<file path="src/rtl/delay_pulse_array_if.sv">
// Signal bundle for delay_pulse_array: triggers, config write port, overrun clear,
// per-channel status and the optional pulse-counter readout.
interface delay_pulse_array_if #(
    parameter int CHANNELS = 4,
    parameter int CNT_W    = 16
);
    logic [CHANNELS-1:0] trig;
    logic                cfg_we;
    logic [3:0]          cfg_ch;
    logic [CNT_W-1:0]    cfg_delay;
    logic [CNT_W-1:0]    cfg_width;
    logic                cfg_retrig;
    logic                ovr_clr;
    logic [CHANNELS-1:0] pulse_out;
    logic [CHANNELS-1:0] busy;
    logic [CHANNELS-1:0] overrun;
    logic [3:0]          cnt_sel;
    logic                cnt_clr;
    logic [15:0]         cnt_data;

    modport master (
        output trig, cfg_we, cfg_ch, cfg_delay, cfg_width, cfg_retrig, ovr_clr,
        output cnt_sel, cnt_clr,
        input  pulse_out, busy, overrun, cnt_data
    );

    modport slave (
        input  trig, cfg_we, cfg_ch, cfg_delay, cfg_width, cfg_retrig, ovr_clr,
        input  cnt_sel, cnt_clr,
        output pulse_out, busy, overrun, cnt_data
    );
endinterface

</file>
<file path="src/rtl/delay_pulse_array.sv">
// Multi-channel edge-triggered delayed pulse generator with retrigger and sticky overrun.
// Optional per-channel pulse counters are enabled with macro DELAY_PULSE_COUNT_EN.
module delay_pulse_array #(
    parameter int CHANNELS      = 4,
    parameter int CNT_W         = 16,
    parameter int DEFAULT_DELAY = 5,
    parameter int DEFAULT_WIDTH = 1
) (
    input  logic               CLK,
    input  logic               RST_N,
    delay_pulse_array_if.slave bus
);

    typedef enum logic [1:0] {
        ST_IDLE  = 2'd0,
        ST_DELAY = 2'd1,
        ST_PULSE = 2'd2
    } state_t;

    typedef logic [CNT_W-1:0] cnt_t;

    localparam cnt_t CNT_ZERO  = {CNT_W{1'b0}};
    localparam cnt_t CNT_ONE   = {{(CNT_W-1){1'b0}}, 1'b1};
    localparam cnt_t DEF_DELAY = CNT_W'(DEFAULT_DELAY);
    localparam cnt_t DEF_WIDTH = CNT_W'(DEFAULT_WIDTH);

    function automatic cnt_t width_m1(input cnt_t wid);
        width_m1 = (wid == CNT_ZERO) ? CNT_ZERO : (wid - CNT_ONE);
    endfunction

    // Packed {state, count} for a sequence (re)started with the given delay and width.
    function automatic logic [CNT_W+1:0] launch(input cnt_t dly, input cnt_t wid);
        if (dly != CNT_ZERO) begin
            launch = {ST_DELAY, dly - CNT_ONE};
        end else begin
            launch = {ST_PULSE, width_m1(wid)};
        end
    endfunction

    function automatic logic [CNT_W+1:0] advance(input state_t st, input cnt_t cnt, input cnt_t wid);
        case (st)
            ST_DELAY: advance = (cnt == CNT_ZERO) ? {ST_PULSE, width_m1(wid)} : {ST_DELAY, cnt - CNT_ONE};
            ST_PULSE: advance = (cnt == CNT_ZERO) ? {ST_IDLE, CNT_ZERO} : {ST_PULSE, cnt - CNT_ONE};
            default:  advance = {ST_IDLE, CNT_ZERO};
        endcase
    endfunction

    logic [CHANNELS-1:0] trig_q;
    logic [CHANNELS-1:0] edge_q;
    logic [CHANNELS-1:0] edge_d;
    state_t              state_q [CHANNELS];
    state_t              state_d [CHANNELS];
    cnt_t                cnt_q [CHANNELS];
    cnt_t                cnt_d [CHANNELS];
    cnt_t                sh_delay_q [CHANNELS];
    cnt_t                sh_delay_d [CHANNELS];
    cnt_t                sh_width_q [CHANNELS];
    cnt_t                sh_width_d [CHANNELS];
    cnt_t                wk_delay_q [CHANNELS];
    cnt_t                wk_delay_d [CHANNELS];
    cnt_t                wk_width_q [CHANNELS];
    cnt_t                wk_width_d [CHANNELS];
    logic [CHANNELS-1:0] sh_retrig_q;
    logic [CHANNELS-1:0] sh_retrig_d;
    logic [CHANNELS-1:0] wk_retrig_q;
    logic [CHANNELS-1:0] wk_retrig_d;
    logic [CHANNELS-1:0] pulse_q;
    logic [CHANNELS-1:0] pulse_d;
    logic [CHANNELS-1:0] busy_q;
    logic [CHANNELS-1:0] busy_d;
    logic [CHANNELS-1:0] ovr_q;
    logic [CHANNELS-1:0] ovr_d;
    logic [CHANNELS-1:0] cfg_hit_s;
    logic [CHANNELS-1:0] start_s;
    logic [CNT_W+1:0]    nxt_s [CHANNELS];

    // Per-channel config shadowing, sequence FSM next state and overrun flags.
    always_comb begin
        edge_d = bus.trig & ~trig_q;
        for (int i = 0; i < CHANNELS; i++) begin
            cfg_hit_s[i]   = bus.cfg_we && (bus.cfg_ch == 4'(i));
            sh_delay_d[i]  = cfg_hit_s[i] ? bus.cfg_delay  : sh_delay_q[i];
            sh_width_d[i]  = cfg_hit_s[i] ? bus.cfg_width  : sh_width_q[i];
            sh_retrig_d[i] = cfg_hit_s[i] ? bus.cfg_retrig : sh_retrig_q[i];
            wk_delay_d[i]  = wk_delay_q[i];
            wk_width_d[i]  = wk_width_q[i];
            wk_retrig_d[i] = wk_retrig_q[i];
            ovr_d[i]       = bus.ovr_clr ? 1'b0 : ovr_q[i];
            nxt_s[i]       = {state_q[i], cnt_q[i]};
            case (state_q[i])
                ST_IDLE: begin
                    if (edge_q[i]) begin
                        wk_delay_d[i]  = sh_delay_q[i];
                        wk_width_d[i]  = sh_width_q[i];
                        wk_retrig_d[i] = sh_retrig_q[i];
                        nxt_s[i]       = launch(sh_delay_q[i], sh_width_q[i]);
                    end else begin
                        nxt_s[i] = {ST_IDLE, CNT_ZERO};
                    end
                end
                ST_DELAY, ST_PULSE: begin
                    if (edge_q[i] && wk_retrig_q[i]) begin
                        nxt_s[i] = launch(wk_delay_q[i], wk_width_q[i]);
                    end else begin
                        // An ignored edge sets the flag even when ovr_clr is asserted.
                        ovr_d[i] = ovr_d[i] | edge_q[i];
                        nxt_s[i] = advance(state_q[i], cnt_q[i], wk_width_q[i]);
                    end
                end
                default: begin
                    nxt_s[i] = {ST_IDLE, CNT_ZERO};
                end
            endcase
            state_d[i] = state_t'(nxt_s[i][CNT_W+1:CNT_W]);
            cnt_d[i]   = nxt_s[i][CNT_W-1:0];
            pulse_d[i] = (state_d[i] == ST_PULSE);
            busy_d[i]  = (state_d[i] != ST_IDLE);
            start_s[i] = pulse_d[i] && (state_q[i] != ST_PULSE);
        end
    end

    // State, counters, config and registered outputs.
    always_ff @(posedge CLK) begin
        if (!RST_N) begin
            trig_q      <= {CHANNELS{1'b1}};
            edge_q      <= {CHANNELS{1'b0}};
            sh_retrig_q <= {CHANNELS{1'b0}};
            wk_retrig_q <= {CHANNELS{1'b0}};
            pulse_q     <= {CHANNELS{1'b0}};
            busy_q      <= {CHANNELS{1'b0}};
            ovr_q       <= {CHANNELS{1'b0}};
            for (int i = 0; i < CHANNELS; i++) begin
                state_q[i]    <= ST_IDLE;
                cnt_q[i]      <= CNT_ZERO;
                sh_delay_q[i] <= DEF_DELAY;
                sh_width_q[i] <= DEF_WIDTH;
                wk_delay_q[i] <= DEF_DELAY;
                wk_width_q[i] <= DEF_WIDTH;
            end
        end else begin
            trig_q      <= bus.trig;
            edge_q      <= edge_d;
            sh_retrig_q <= sh_retrig_d;
            wk_retrig_q <= wk_retrig_d;
            pulse_q     <= pulse_d;
            busy_q      <= busy_d;
            ovr_q       <= ovr_d;
            for (int i = 0; i < CHANNELS; i++) begin
                state_q[i]    <= state_d[i];
                cnt_q[i]      <= cnt_d[i];
                sh_delay_q[i] <= sh_delay_d[i];
                sh_width_q[i] <= sh_width_d[i];
                wk_delay_q[i] <= wk_delay_d[i];
                wk_width_q[i] <= wk_width_d[i];
            end
        end
    end

    assign bus.pulse_out = pulse_q;
    assign bus.busy      = busy_q;
    assign bus.overrun   = ovr_q;

`ifdef DELAY_PULSE_COUNT_EN
    logic [15:0] evt_cnt_q [CHANNELS];
    logic [15:0] evt_cnt_d [CHANNELS];
    logic [15:0] cnt_data_q;
    logic [15:0] cnt_data_d;

    // Saturating pulse-start counters; a clear overrides a same-cycle increment.
    always_comb begin
        cnt_data_d = 16'h0000;
        for (int i = 0; i < CHANNELS; i++) begin
            if (bus.cnt_clr) begin
                evt_cnt_d[i] = 16'h0000;
            end else if (start_s[i] && (evt_cnt_q[i] != 16'hFFFF)) begin
                evt_cnt_d[i] = evt_cnt_q[i] + 16'd1;
            end else begin
                evt_cnt_d[i] = evt_cnt_q[i];
            end
            cnt_data_d = (bus.cnt_sel == 4'(i)) ? evt_cnt_q[i] : cnt_data_d;
        end
    end

    // Counter storage and registered readout.
    always_ff @(posedge CLK) begin
        if (!RST_N) begin
            cnt_data_q <= 16'h0000;
            for (int i = 0; i < CHANNELS; i++) begin
                evt_cnt_q[i] <= 16'h0000;
            end
        end else begin
            cnt_data_q <= cnt_data_d;
            for (int i = 0; i < CHANNELS; i++) begin
                evt_cnt_q[i] <= evt_cnt_d[i];
            end
        end
    end

    assign bus.cnt_data = cnt_data_q;
`else
    logic unused_cnt_s;
    assign unused_cnt_s = ^{bus.cnt_sel, bus.cnt_clr, start_s};
    assign bus.cnt_data = 16'h0000;
`endif

endmodule

</file>
<file path="src/flat_wrapper.sv">
// flat-port wrapper written by rule: the top's interface ports become plain ports
module delay_pulse_array_flat 
#(
    parameter int CHANNELS      = 4,
    parameter int CNT_W         = 16,
    parameter int DEFAULT_DELAY = 5,
    parameter int DEFAULT_WIDTH = 1
)
  (CLK, RST_N, bus_trig, bus_cfg_we, bus_cfg_ch, bus_cfg_delay, bus_cfg_width, bus_cfg_retrig, bus_ovr_clr, bus_cnt_sel, bus_cnt_clr, bus_pulse_out, bus_busy, bus_overrun, bus_cnt_data);
  delay_pulse_array_if #(.CHANNELS(CHANNELS), .CNT_W(CNT_W)) bus_i ();
  input  logic CLK;
  input  logic RST_N;
  input wire logic [$bits(bus_i.trig)-1:0] bus_trig;
  input wire logic [$bits(bus_i.cfg_we)-1:0] bus_cfg_we;
  input wire logic [$bits(bus_i.cfg_ch)-1:0] bus_cfg_ch;
  input wire logic [$bits(bus_i.cfg_delay)-1:0] bus_cfg_delay;
  input wire logic [$bits(bus_i.cfg_width)-1:0] bus_cfg_width;
  input wire logic [$bits(bus_i.cfg_retrig)-1:0] bus_cfg_retrig;
  input wire logic [$bits(bus_i.ovr_clr)-1:0] bus_ovr_clr;
  input wire logic [$bits(bus_i.cnt_sel)-1:0] bus_cnt_sel;
  input wire logic [$bits(bus_i.cnt_clr)-1:0] bus_cnt_clr;
  output wire logic [$bits(bus_i.pulse_out)-1:0] bus_pulse_out;
  output wire logic [$bits(bus_i.busy)-1:0] bus_busy;
  output wire logic [$bits(bus_i.overrun)-1:0] bus_overrun;
  output wire logic [$bits(bus_i.cnt_data)-1:0] bus_cnt_data;
  assign bus_i.trig = bus_trig;
  assign bus_i.cfg_we = bus_cfg_we;
  assign bus_i.cfg_ch = bus_cfg_ch;
  assign bus_i.cfg_delay = bus_cfg_delay;
  assign bus_i.cfg_width = bus_cfg_width;
  assign bus_i.cfg_retrig = bus_cfg_retrig;
  assign bus_i.ovr_clr = bus_ovr_clr;
  assign bus_i.cnt_sel = bus_cnt_sel;
  assign bus_i.cnt_clr = bus_cnt_clr;
  assign bus_pulse_out = bus_i.pulse_out;
  assign bus_busy = bus_i.busy;
  assign bus_overrun = bus_i.overrun;
  assign bus_cnt_data = bus_i.cnt_data;
  delay_pulse_array #(.CHANNELS(CHANNELS), .CNT_W(CNT_W), .DEFAULT_DELAY(DEFAULT_DELAY), .DEFAULT_WIDTH(DEFAULT_WIDTH)) u_core (.CLK(CLK), .RST_N(RST_N), .bus(bus_i));
endmodule
</file>
<file path="config.mk">
export PLATFORM = ihp-sg13g2
export DESIGN_NAME = delay_pulse_array_flat
export DESIGN_NICKNAME = d
export VERILOG_FILES = /design/src/rtl/delay_pulse_array_if.sv /design/src/rtl/delay_pulse_array.sv /design/src/flat_wrapper.sv
export SDC_FILE = /design/constraint.sdc
export NUM_CORES = 1
export LEC_CHECK = 0
export BUFFER_PORTS_ARGS = -buffer_cell sg13g2_buf_1
export CAP_MARGIN = 20
export CORE_ASPECT_RATIO = 2
export CORE_MARGIN = 20
export CORE_UTILIZATION = 45
export CTS_CLUSTER_DIAMETER = 200
export CTS_CLUSTER_SIZE = 5
export DETAILED_ROUTE_END_ITERATION = 6
export SLEW_MARGIN = 10
export SYNTH_ARGS = -nofsm -noshare
export SYNTH_HDL_FRONTEND = slang
export SYNTH_SLANG_ARGS = --single-unit
</file>
<file path="constraint.sdc">
create_clock -name CLK -period 2.8 [get_ports CLK]
set_input_delay 0.28 -clock CLK [delete_from_list [all_inputs] [get_ports CLK]]
set_output_delay 0.28 -clock CLK [all_outputs]
set_load 0.02 [all_outputs]
</file>
Yosys cells after proc, flatten, opt, wreduce, memory -nomap -nowiden
Memory sizes are Yosys's and may differ from the RTL's. Cells that the tools add are included.

Bits of input ports: 50. Register bits: 28. Memories kept: 6. RAM bits: 328. Output and inout port bits: 28. Word-level logic and storage cells: 231.

Memory list: u_core.cnt_q (words 4, bits a word 16, rd ports 4, clocked after Yosys merged registers in 0, write ports 4, line delay_pulse_array.sv:53) `cnt_t cnt_q [CHANNELS];`; u_core.sh_delay_q (words 4, bits a word 16, rd ports 4, clocked after Yosys merged registers in 0, write ports 4, line delay_pulse_array.sv:55) `cnt_t sh_delay_q [CHANNELS];`; u_core.sh_width_q (words 4, bits a word 16, rd ports 4, clocked after Yosys merged registers in 0, write ports 4, line delay_pulse_array.sv:57) `cnt_t sh_width_q [CHANNELS];`; u_core.wk_delay_q (words 4, bits a word 16, rd ports 4, clocked after Yosys merged registers in 0, write ports 4, line delay_pulse_array.sv:59) `cnt_t wk_delay_q [CHANNELS];`; u_core.wk_width_q (words 4, bits a word 16, rd ports 4, clocked after Yosys merged registers in 0, write ports 4, line delay_pulse_array.sv:61) `cnt_t wk_width_q [CHANNELS];`; u_core.state_q (words 4, bits a word 2, rd ports 4, clocked after Yosys merged registers in 0, write ports 4, line delay_pulse_array.sv:51) `state_t state_q [CHANNELS];`.

Add/sub/neg operators: 20. Equality and inequality tests: 15. Bitwise gates (word level): 30. Multiplexer cells: 102. Reduce and logical (&&, ||, !) cells: 45.

Operators by type and width (number): two-way mux 16 bit (52); two-way mux 18 bit (24); subtractor 16 x 1 -> 16 bit, second input constant (20); one-hot mux 18 bit (2 select lines) (8); logical NOT 16 bit (12); nonzero test 16 bit (8); bitwise OR 1 bit (28); equality test 2 bit, second input constant (8); two-way mux 1 bit (14); equality test 2 x 1 -> 1 bit, second input constant (4); equality test 4 x 2 -> 1 bit, second input constant (2); logical AND 1 bit (8); logical NOT 2 bit (4); two-way mux 2 bit (4); AND reduction 2 bit (4); nonzero test 2 bit (4); OR reduction 2 bit (4); AND 4 bit (1); equality test 4 x 1 -> 1 bit, second input constant (1); logical NOT 4 bit (1); inverter 4 bit (1).

Depth between registers and ports, before layout
Gate-level depths: netlist (run 1). An unclocked memory read counts as a cell.

Depth in word-level cells: 8. Depth in mapped cells: 10. Gate-level depth less buffers: 6.

Worst setup path after synthesis (run 1)
OpenSTA, ideal clock, no wires.

Kind: flip-flop to flip-flop. From: mem u_core.cnt_q[0][0] (netlist bit). To: mem u_core.cnt_q[0][4] (netlist bit). Path slack: 1.274 ns. Buffers on the path: 4. Clock period less this slack: 1.526 ns. Cell stages (with the launch flop): 11. Arrival time: 1.388 ns. Path through: dfrbpq_1 buf_8 or4_1 buf_4 nor4_2 nand4_1 buf_4 a221oi_1 buf_2 nand2_2 a221oi_1.

RTL lines (line): start: declaration (delay_pulse_array.sv:53).

==> results of run 1 <==
==> cell families after synthesis <==
family          count (synthesis)
compound gates                603
xor+xnor                      151
buf+inv                       520
flops                         352
mux                           111
other cells                     2
simple gates                 1241
==> through the flow <==
step	hold slack (ps)	setup slack [ps]	utilization (%)
after CTS	56.2	818	50.9
after floorplan	217	1270	-
final	116	776	50.9
after global routing	28.0	660	50.9
after global placement	220	867	46.2
after detailed placement	224	823	46.2
==> final cells by class <==
type	instances	area, µm²
clock buffers	98	4420
fillers	5452	45900
inverters	48	261
multi-input cells	2106	21400
flip-flops and latches	352	17200
tie cells	368	2670
repair buffers	212	1560
==> worst min-delay path, cell delays in order <==
cell and delay (ps):
buf_1 50, inv_1 40, nor3_1 40
==> state kept, by name (all words and copies together) (netlist names) <==
register and count:
u_core.bus.busy 4, u_core.bus.overrun 4, u_core.cnt_q 64, u_core.edge_q 4, u_core.sh_delay_q 64, u_core.sh_retrig_q 4, u_core.sh_width_q 64, u_core.state_q 8
u_core.trig_q 4, u_core.wk_delay_q 64, u_core.wk_retrig_q 4, u_core.wk_width_q 64
==> metal layers <==
layer   up-vias  GRT usage [%]  share of wire [%]
Metal4       20           1.27                 10
Metal1    10400              -                  -
Metal2     9817           30.7                 56
Metal3     1068           12.4                 34
Metal5        -              0              0.096
==> cell usage in the layout (no fill, tap or decap), types with 7 or more instances in the layout <==
| master | n |
|---|---|
| nand4_1 | 22 |
| a21o_1 | 30 |
| a21oi_1 | 241 |
| buf_1 | 208 |
| nor3_1 | 115 |
| nand3_1 | 108 |
| and2_1 | 120 |
| xnor2_1 | 81 |
| a22oi_1 | 42 |
| a221oi_1 | 42 |
| xor2_1 | 70 |
| nor2b_1 | 47 |
| tiehi | 352 |
| or2_1 | 28 |
| nor4_2 | 24 |
| inv_1 | 48 |
| nor3_2 | 8 |
| and4_1 | 7 |
| and3_1 | 8 |
| nor4_1 | 61 |
| tielo | 16 |
| nand2_1 | 400 |
| mux2_1 | 111 |
| or4_1 | 45 |
| nor2_1 | 110 |
| dfrbpq_1 | 352 |
| nand3b_1 | 14 |
| buf_16 | 97 |
| o21ai_1 | 247 |
| or3_1 | 30 |
| nand2b_1 | 93 |
==> power by group <==
part	switching (µW)	total (µW)	internal [µW]
Clock	1980	7020	5040
Sequential	43.4	6870	6830
Combinational	374	543	169
==> worst paths after layout <==
check                                              from                  to  slack, ps  depth (start not counted)
worst max-delay path            u_core.sh_delay_q[1][0]  u_core.cnt_q[1][7]        780                          8
worst min-delay path                        bus_trig[1]    u_core.edge_q[1]        120                          3
worst max register to register  u_core.sh_delay_q[1][0]  u_core.cnt_q[1][7]        780                          8
worst min register to register         u_core.trig_q[2]    u_core.edge_q[2]        230                          1
==> impl_metrics.tcl, run 1 <==
set metrics [dict create \
    setup_viol 0 \
    drv_fanout 1 \
    p_total_uw 14400 \
    dieArea_mm2 0.122 \
    synth.most_common_cell "nand2_1" \
    max_stage_delay_ps 330 \
    clockBufferDepth 3 \
    cts_inserted_buffers 88 \
    syn-cell-area_mm2 0.0426 \
    synth_top_area_share_pct 40.5 \
    nets 3226 \
    areaGrowthSynthToFinish_pct 11.7 \
    fin_crit_sh_pct 72.3 \
    clk_pin_slew_ps 20 \
    htree_levels 4 \
    num_rows 114 \
    grt_pass1_vias 19400 \
    clock_sinks 352 \
    die_w_um 258 \
    syn_avg_cell_area_um2 14.3 \
    post-place-cells 3086 \
    crit_path_max_fanout 8 \
    instances_no_fill 3184 \
    muxShareOfSynthArea_pct 4.73 \
    hp-class "primary input to register" \
    num_io_pins 78 \
    synth_xor_xnor_area_share_pct 5.15 \
    track_usage_pct 10.6 \
    ctsResizeCount 0 \
    metal2_length_um 55500 \
    grt_max_degree 17 \
    crit_buf_inv 2 \
    ys_ff_latch 352 \
    setup_tns_ps 0 \
    crit_required_ps 2980 \
    design.core.area_mm2 0.0935 \
    dp_hpwl_um 79400 \
    drc 0 \
    wirelength_um 99400 \
    synthCells 2980 \
    start_kind "register" \
    cts_tree "done" \
    die_y_um 475 \
    synth_comb_area_leader "simple AND/OR/NAND/NOR gates" \
    antenna_found_initial 0 \
    ant_nets 0 \
    drt_first_pass_iters 5 \
    route.metal4.wl_um 10100 \
    outcome "complete, but fails checks" \
    critPathKind "register to register" \
    ys_seq_area_share_pct 40.5 \
    worst_pin_slew_ps 509 \
    ys_warn_count 1 \
    p_leak_uw 3.11 \
    synth_compound_area_share_pct 13.8 \
    power_density_mw_per_mm2 304 \
    finClkSkew_ps 18.3 \
    drtIter0Drc 1685 \
    gr-total-overflow 0 \
    drive_above_1_share_pct 4.27 \
    cts_hold_buf 0 \
    placed_area_mm2 0.0431 \
    root_buffer "buf_16" \
    hold_viol 0 \
    dr_wl_metal3_um 33700 \
    drv_cap 0 \
    cts_setup_buffers 0 \
    rsz0062_at_grt "no" \
    gp_congestion 0.567 \
    portBuffers 56 \
    fin_crit_ps 2020 \
    fin_area_mm2 0.0476 \
    synth_commonest_cells "nand2_1, buf_1, dfrbpq_1" \
    netlist_top_cells_area "dfrbpq_1, nand2_1, buf_1" \
    peakVddDrop_mv 6.25 \
    fmax_mhz 494 \
    cp-end-kind "register" \
    nWellTaps 0 \
    start_util_pct 45.6 \
    grt_pass1_wl_um 146000 \
    crit_slowest_cell "nand3_1" \
    worstPathCellList "nor4_2, nand3_1, nor4_2, buf_1, buf_1, o21ai_1, a22oi_1, a221oi_1" \
    critPathTopFamily "simple AND/OR/NAND/NOR gates" \
    via_per_inst 6.68 \
    synth.largest_area_cell "dfrbpq_1" \
    synth_ff_type "dfrbpq_1" \
    diodes 0 \
    synth-simple-area-share_pct 26.6 \
    drv_slew 0 \
    vias 21300 \
    ys_types 35 \
    violations "max-fanout violations" \
    worstPathArrival_ps 2210 \
    wl_per_cell_um 31.2 \
    slew_headroom_pct 79.7 \
    clk_latency_ps 340 \
]
(Power assumes the default switching activity.)
==> run 2: changes to the inputs <==
==> constraint.sdc (replaced) <==
create_clock -name CLK -period 2.09 [get_ports CLK]
set_input_delay 0.209 -clock CLK [delete_from_list [all_inputs] [get_ports CLK]]
set_output_delay 0.209 -clock CLK [all_outputs]
set_load 0.02 [all_outputs]
==> impl_metrics.tcl, run 2 (synthesis results as in run 1) <==
set metrics [dict create \
    outcome "complete, but fails checks" \
    violations "max-fanout violations" \
    gr-total-overflow 0 \
    wl_per_cell_um 30.7 \
    grt_pass1_vias 19800 \
    nWellTaps 0 \
    wirelength_um 99500 \
    p_sw_uw 3200 \
    r2r_setup_slack_ps 190 \
    finClkSkew_ps 12.1 \
    pwr-share-seq_pct 47.6 \
    num_rows 114 \
    clk_pin_slew_ps 20 \
    clock_sinks 352 \
    nets 3279 \
    clockBufferDepth 3 \
    slew_headroom_pct 81.9 \
    grt_max_degree 17 \
    crit_required_ps 2280 \
    worstReg2RegStart "u_core.sh_delay_q[3][0]" \
    post-place-cells 3137 \
    ctsResizeCount 0 \
    r2r_cells 7 \
    p_leak_uw 3.09 \
    rsz0062_at_grt "no" \
    fmax_mhz 526 \
    dieArea_mm2 0.122 \
    dp_hpwl_um 79800 \
    drive_above_1_share_pct 4.48 \
    p_clk_share_pct 48.6 \
    drv_cap 0 \
    p_total_uw 19300 \
    grt_pass1_wl_um 147000 \
    setup_viol 0 \
    swShare_pct 16.5 \
    hold_viol 0 \
    drv_slew 0 \
    max_stage_delay_ps 380 \
    drc 0 \
    gp_congestion 0.541 \
    drv_fanout 1 \
    htree_levels 4 \
    final_common_cell "nand2_1" \
    cp-startpoint "u_core.sh_delay_q[3][0]" \
    setup_tns_ps 0 \
    timing.rr.end "u_core.cnt_q[3][1]" \
    diodes 0 \
    cts_tree "done" \
    crit_slowest_cell "nand4_1" \
    start_kind "register" \
    ant_nets 0 \
    via_per_inst 6.62 \
    power_density_mw_per_mm2 403 \
    cts_inserted_buffers 88 \
    clk_latency_ps 330 \
    p_int_uw 16100 \
    pwr-share-comb_pct 3.8 \
    peakVddDrop_mv 10.3 \
    die_w_um 258 \
    fin_crit_sh_pct 91.0 \
    critPathKind "register to register" \
    track_usage_pct 10.6 \
    hp-class "primary input to register" \
    gr-usage-metal2_pct 31.0 \
    design.core.area_mm2 0.0935 \
    num_io_pins 78 \
    start_util_pct 45.6 \
    worstPathCellList "nor4_2, nand4_1, nor2b_1, buf_1, nor2_1, o21ai_1, o21ai_1" \
    cp-end-kind "register" \
    metal4_usage_pct 1.39 \
    drtIter0Drc 2081 \
    fin_crit_ps 1900 \
    metal3_usage_pct 12.3 \
    portBuffers 56 \
    busiest_layer "Metal2" \
    instances_no_fill 3237 \
    vias 21400 \
    cp-endpoint "u_core.cnt_q[3][1]" \
    drt_first_pass_iters 5 \
    die_y_um 475 \
    crit_path_frequent_cell "o21ai_1" \
    crit_path_max_fanout 8 \
    mostFrequentLayoutCells "nand2_1, dfrbpq_1, tiehi" \
    worstPathArrival_ps 2090 \
    antenna_found_initial 0 \
    areaGrowthSynthToFinish_pct 12.7 \
    root_buffer "buf_16" \
    worst_pin_slew_ps 454 \
]
[run 2: what timing repair did]
action,in CTS,in global routing
endpoints found under the hold margin,4,0
hold buffers,2,0
setup buffers,0,0
endpoints found under the setup margin,0,0
[run 2: critical path, delay by kind of cell (launching register included)]
kind | cells | cell delay, ps
buffers and inverters | 1 | 220
AO/OA/AOI/OAI | 2 | 280
AND/OR/NAND/NOR | 4 | 1040
flip-flops | 1 | 250
[run 2: area by class of cell]
type,instances,area [µm²]
tie cells,368,2670
repair buffers,265,1980
clock buffers,98,4420
inverters,48,261
fillers,5405,45500
flip-flops and latches,352,17200
multi-input cells,2106,21400
[run 2: worst min path at each step]
stage                     cells past startpoint  slack [ps]             start               end
final                                         3          60       bus_trig[0]  u_core.edge_q[0]
after CTS                                     3           8       bus_trig[0]  u_core.trig_q[0]
after global routing                          3          20       bus_trig[0]  u_core.edge_q[0]
after floorplan                               1         220  u_core.trig_q[1]  u_core.edge_q[1]
after global placement                        1         220  u_core.trig_q[2]  u_core.edge_q[2]
after detailed placement                      1         230  u_core.trig_q[3]  u_core.edge_q[3]
[run 2: layer usage]
| layer | part of all wire (%) | routed length [µm] |
|---|---|---|
| Metal2 | 56 | 56100 |
| Metal3 | 33 | 33000 |
| Metal4 | 10 | 10300 |
| Metal5 | 0.054 | 54 |
[run 2: stage by stage]
stage	setup WS, ps	instance area, µm²	util [%]	hold WS [ps]
2_1_floorplan	564	45200	-	217
3_3_place_gp	320	43500	46.6	224
3_5_place_dp	278	43500	46.6	227
4_1_cts	272	48000	51.3	7.51
5_1_grt	96.8	48000	51.3	24.8
6_report	188	48000	51.3	60.8
[run 2: power groups by stage]
| stage | registers (µW) | logic, µW | clock network [µW] |
|---|---|---|---|
| 2_1_floorplan | 9220 | 547 | 0 |
| 3_3_place_gp | 9270 | 713 | 0 |
| 3_5_place_dp | 9270 | 722 | 0 |
| 4_1_cts | 9200 | 728 | 9440 |
| 5_1_grt | 9210 | 824 | 9730 |
| 6_report | 9210 | 742 | 9390 |
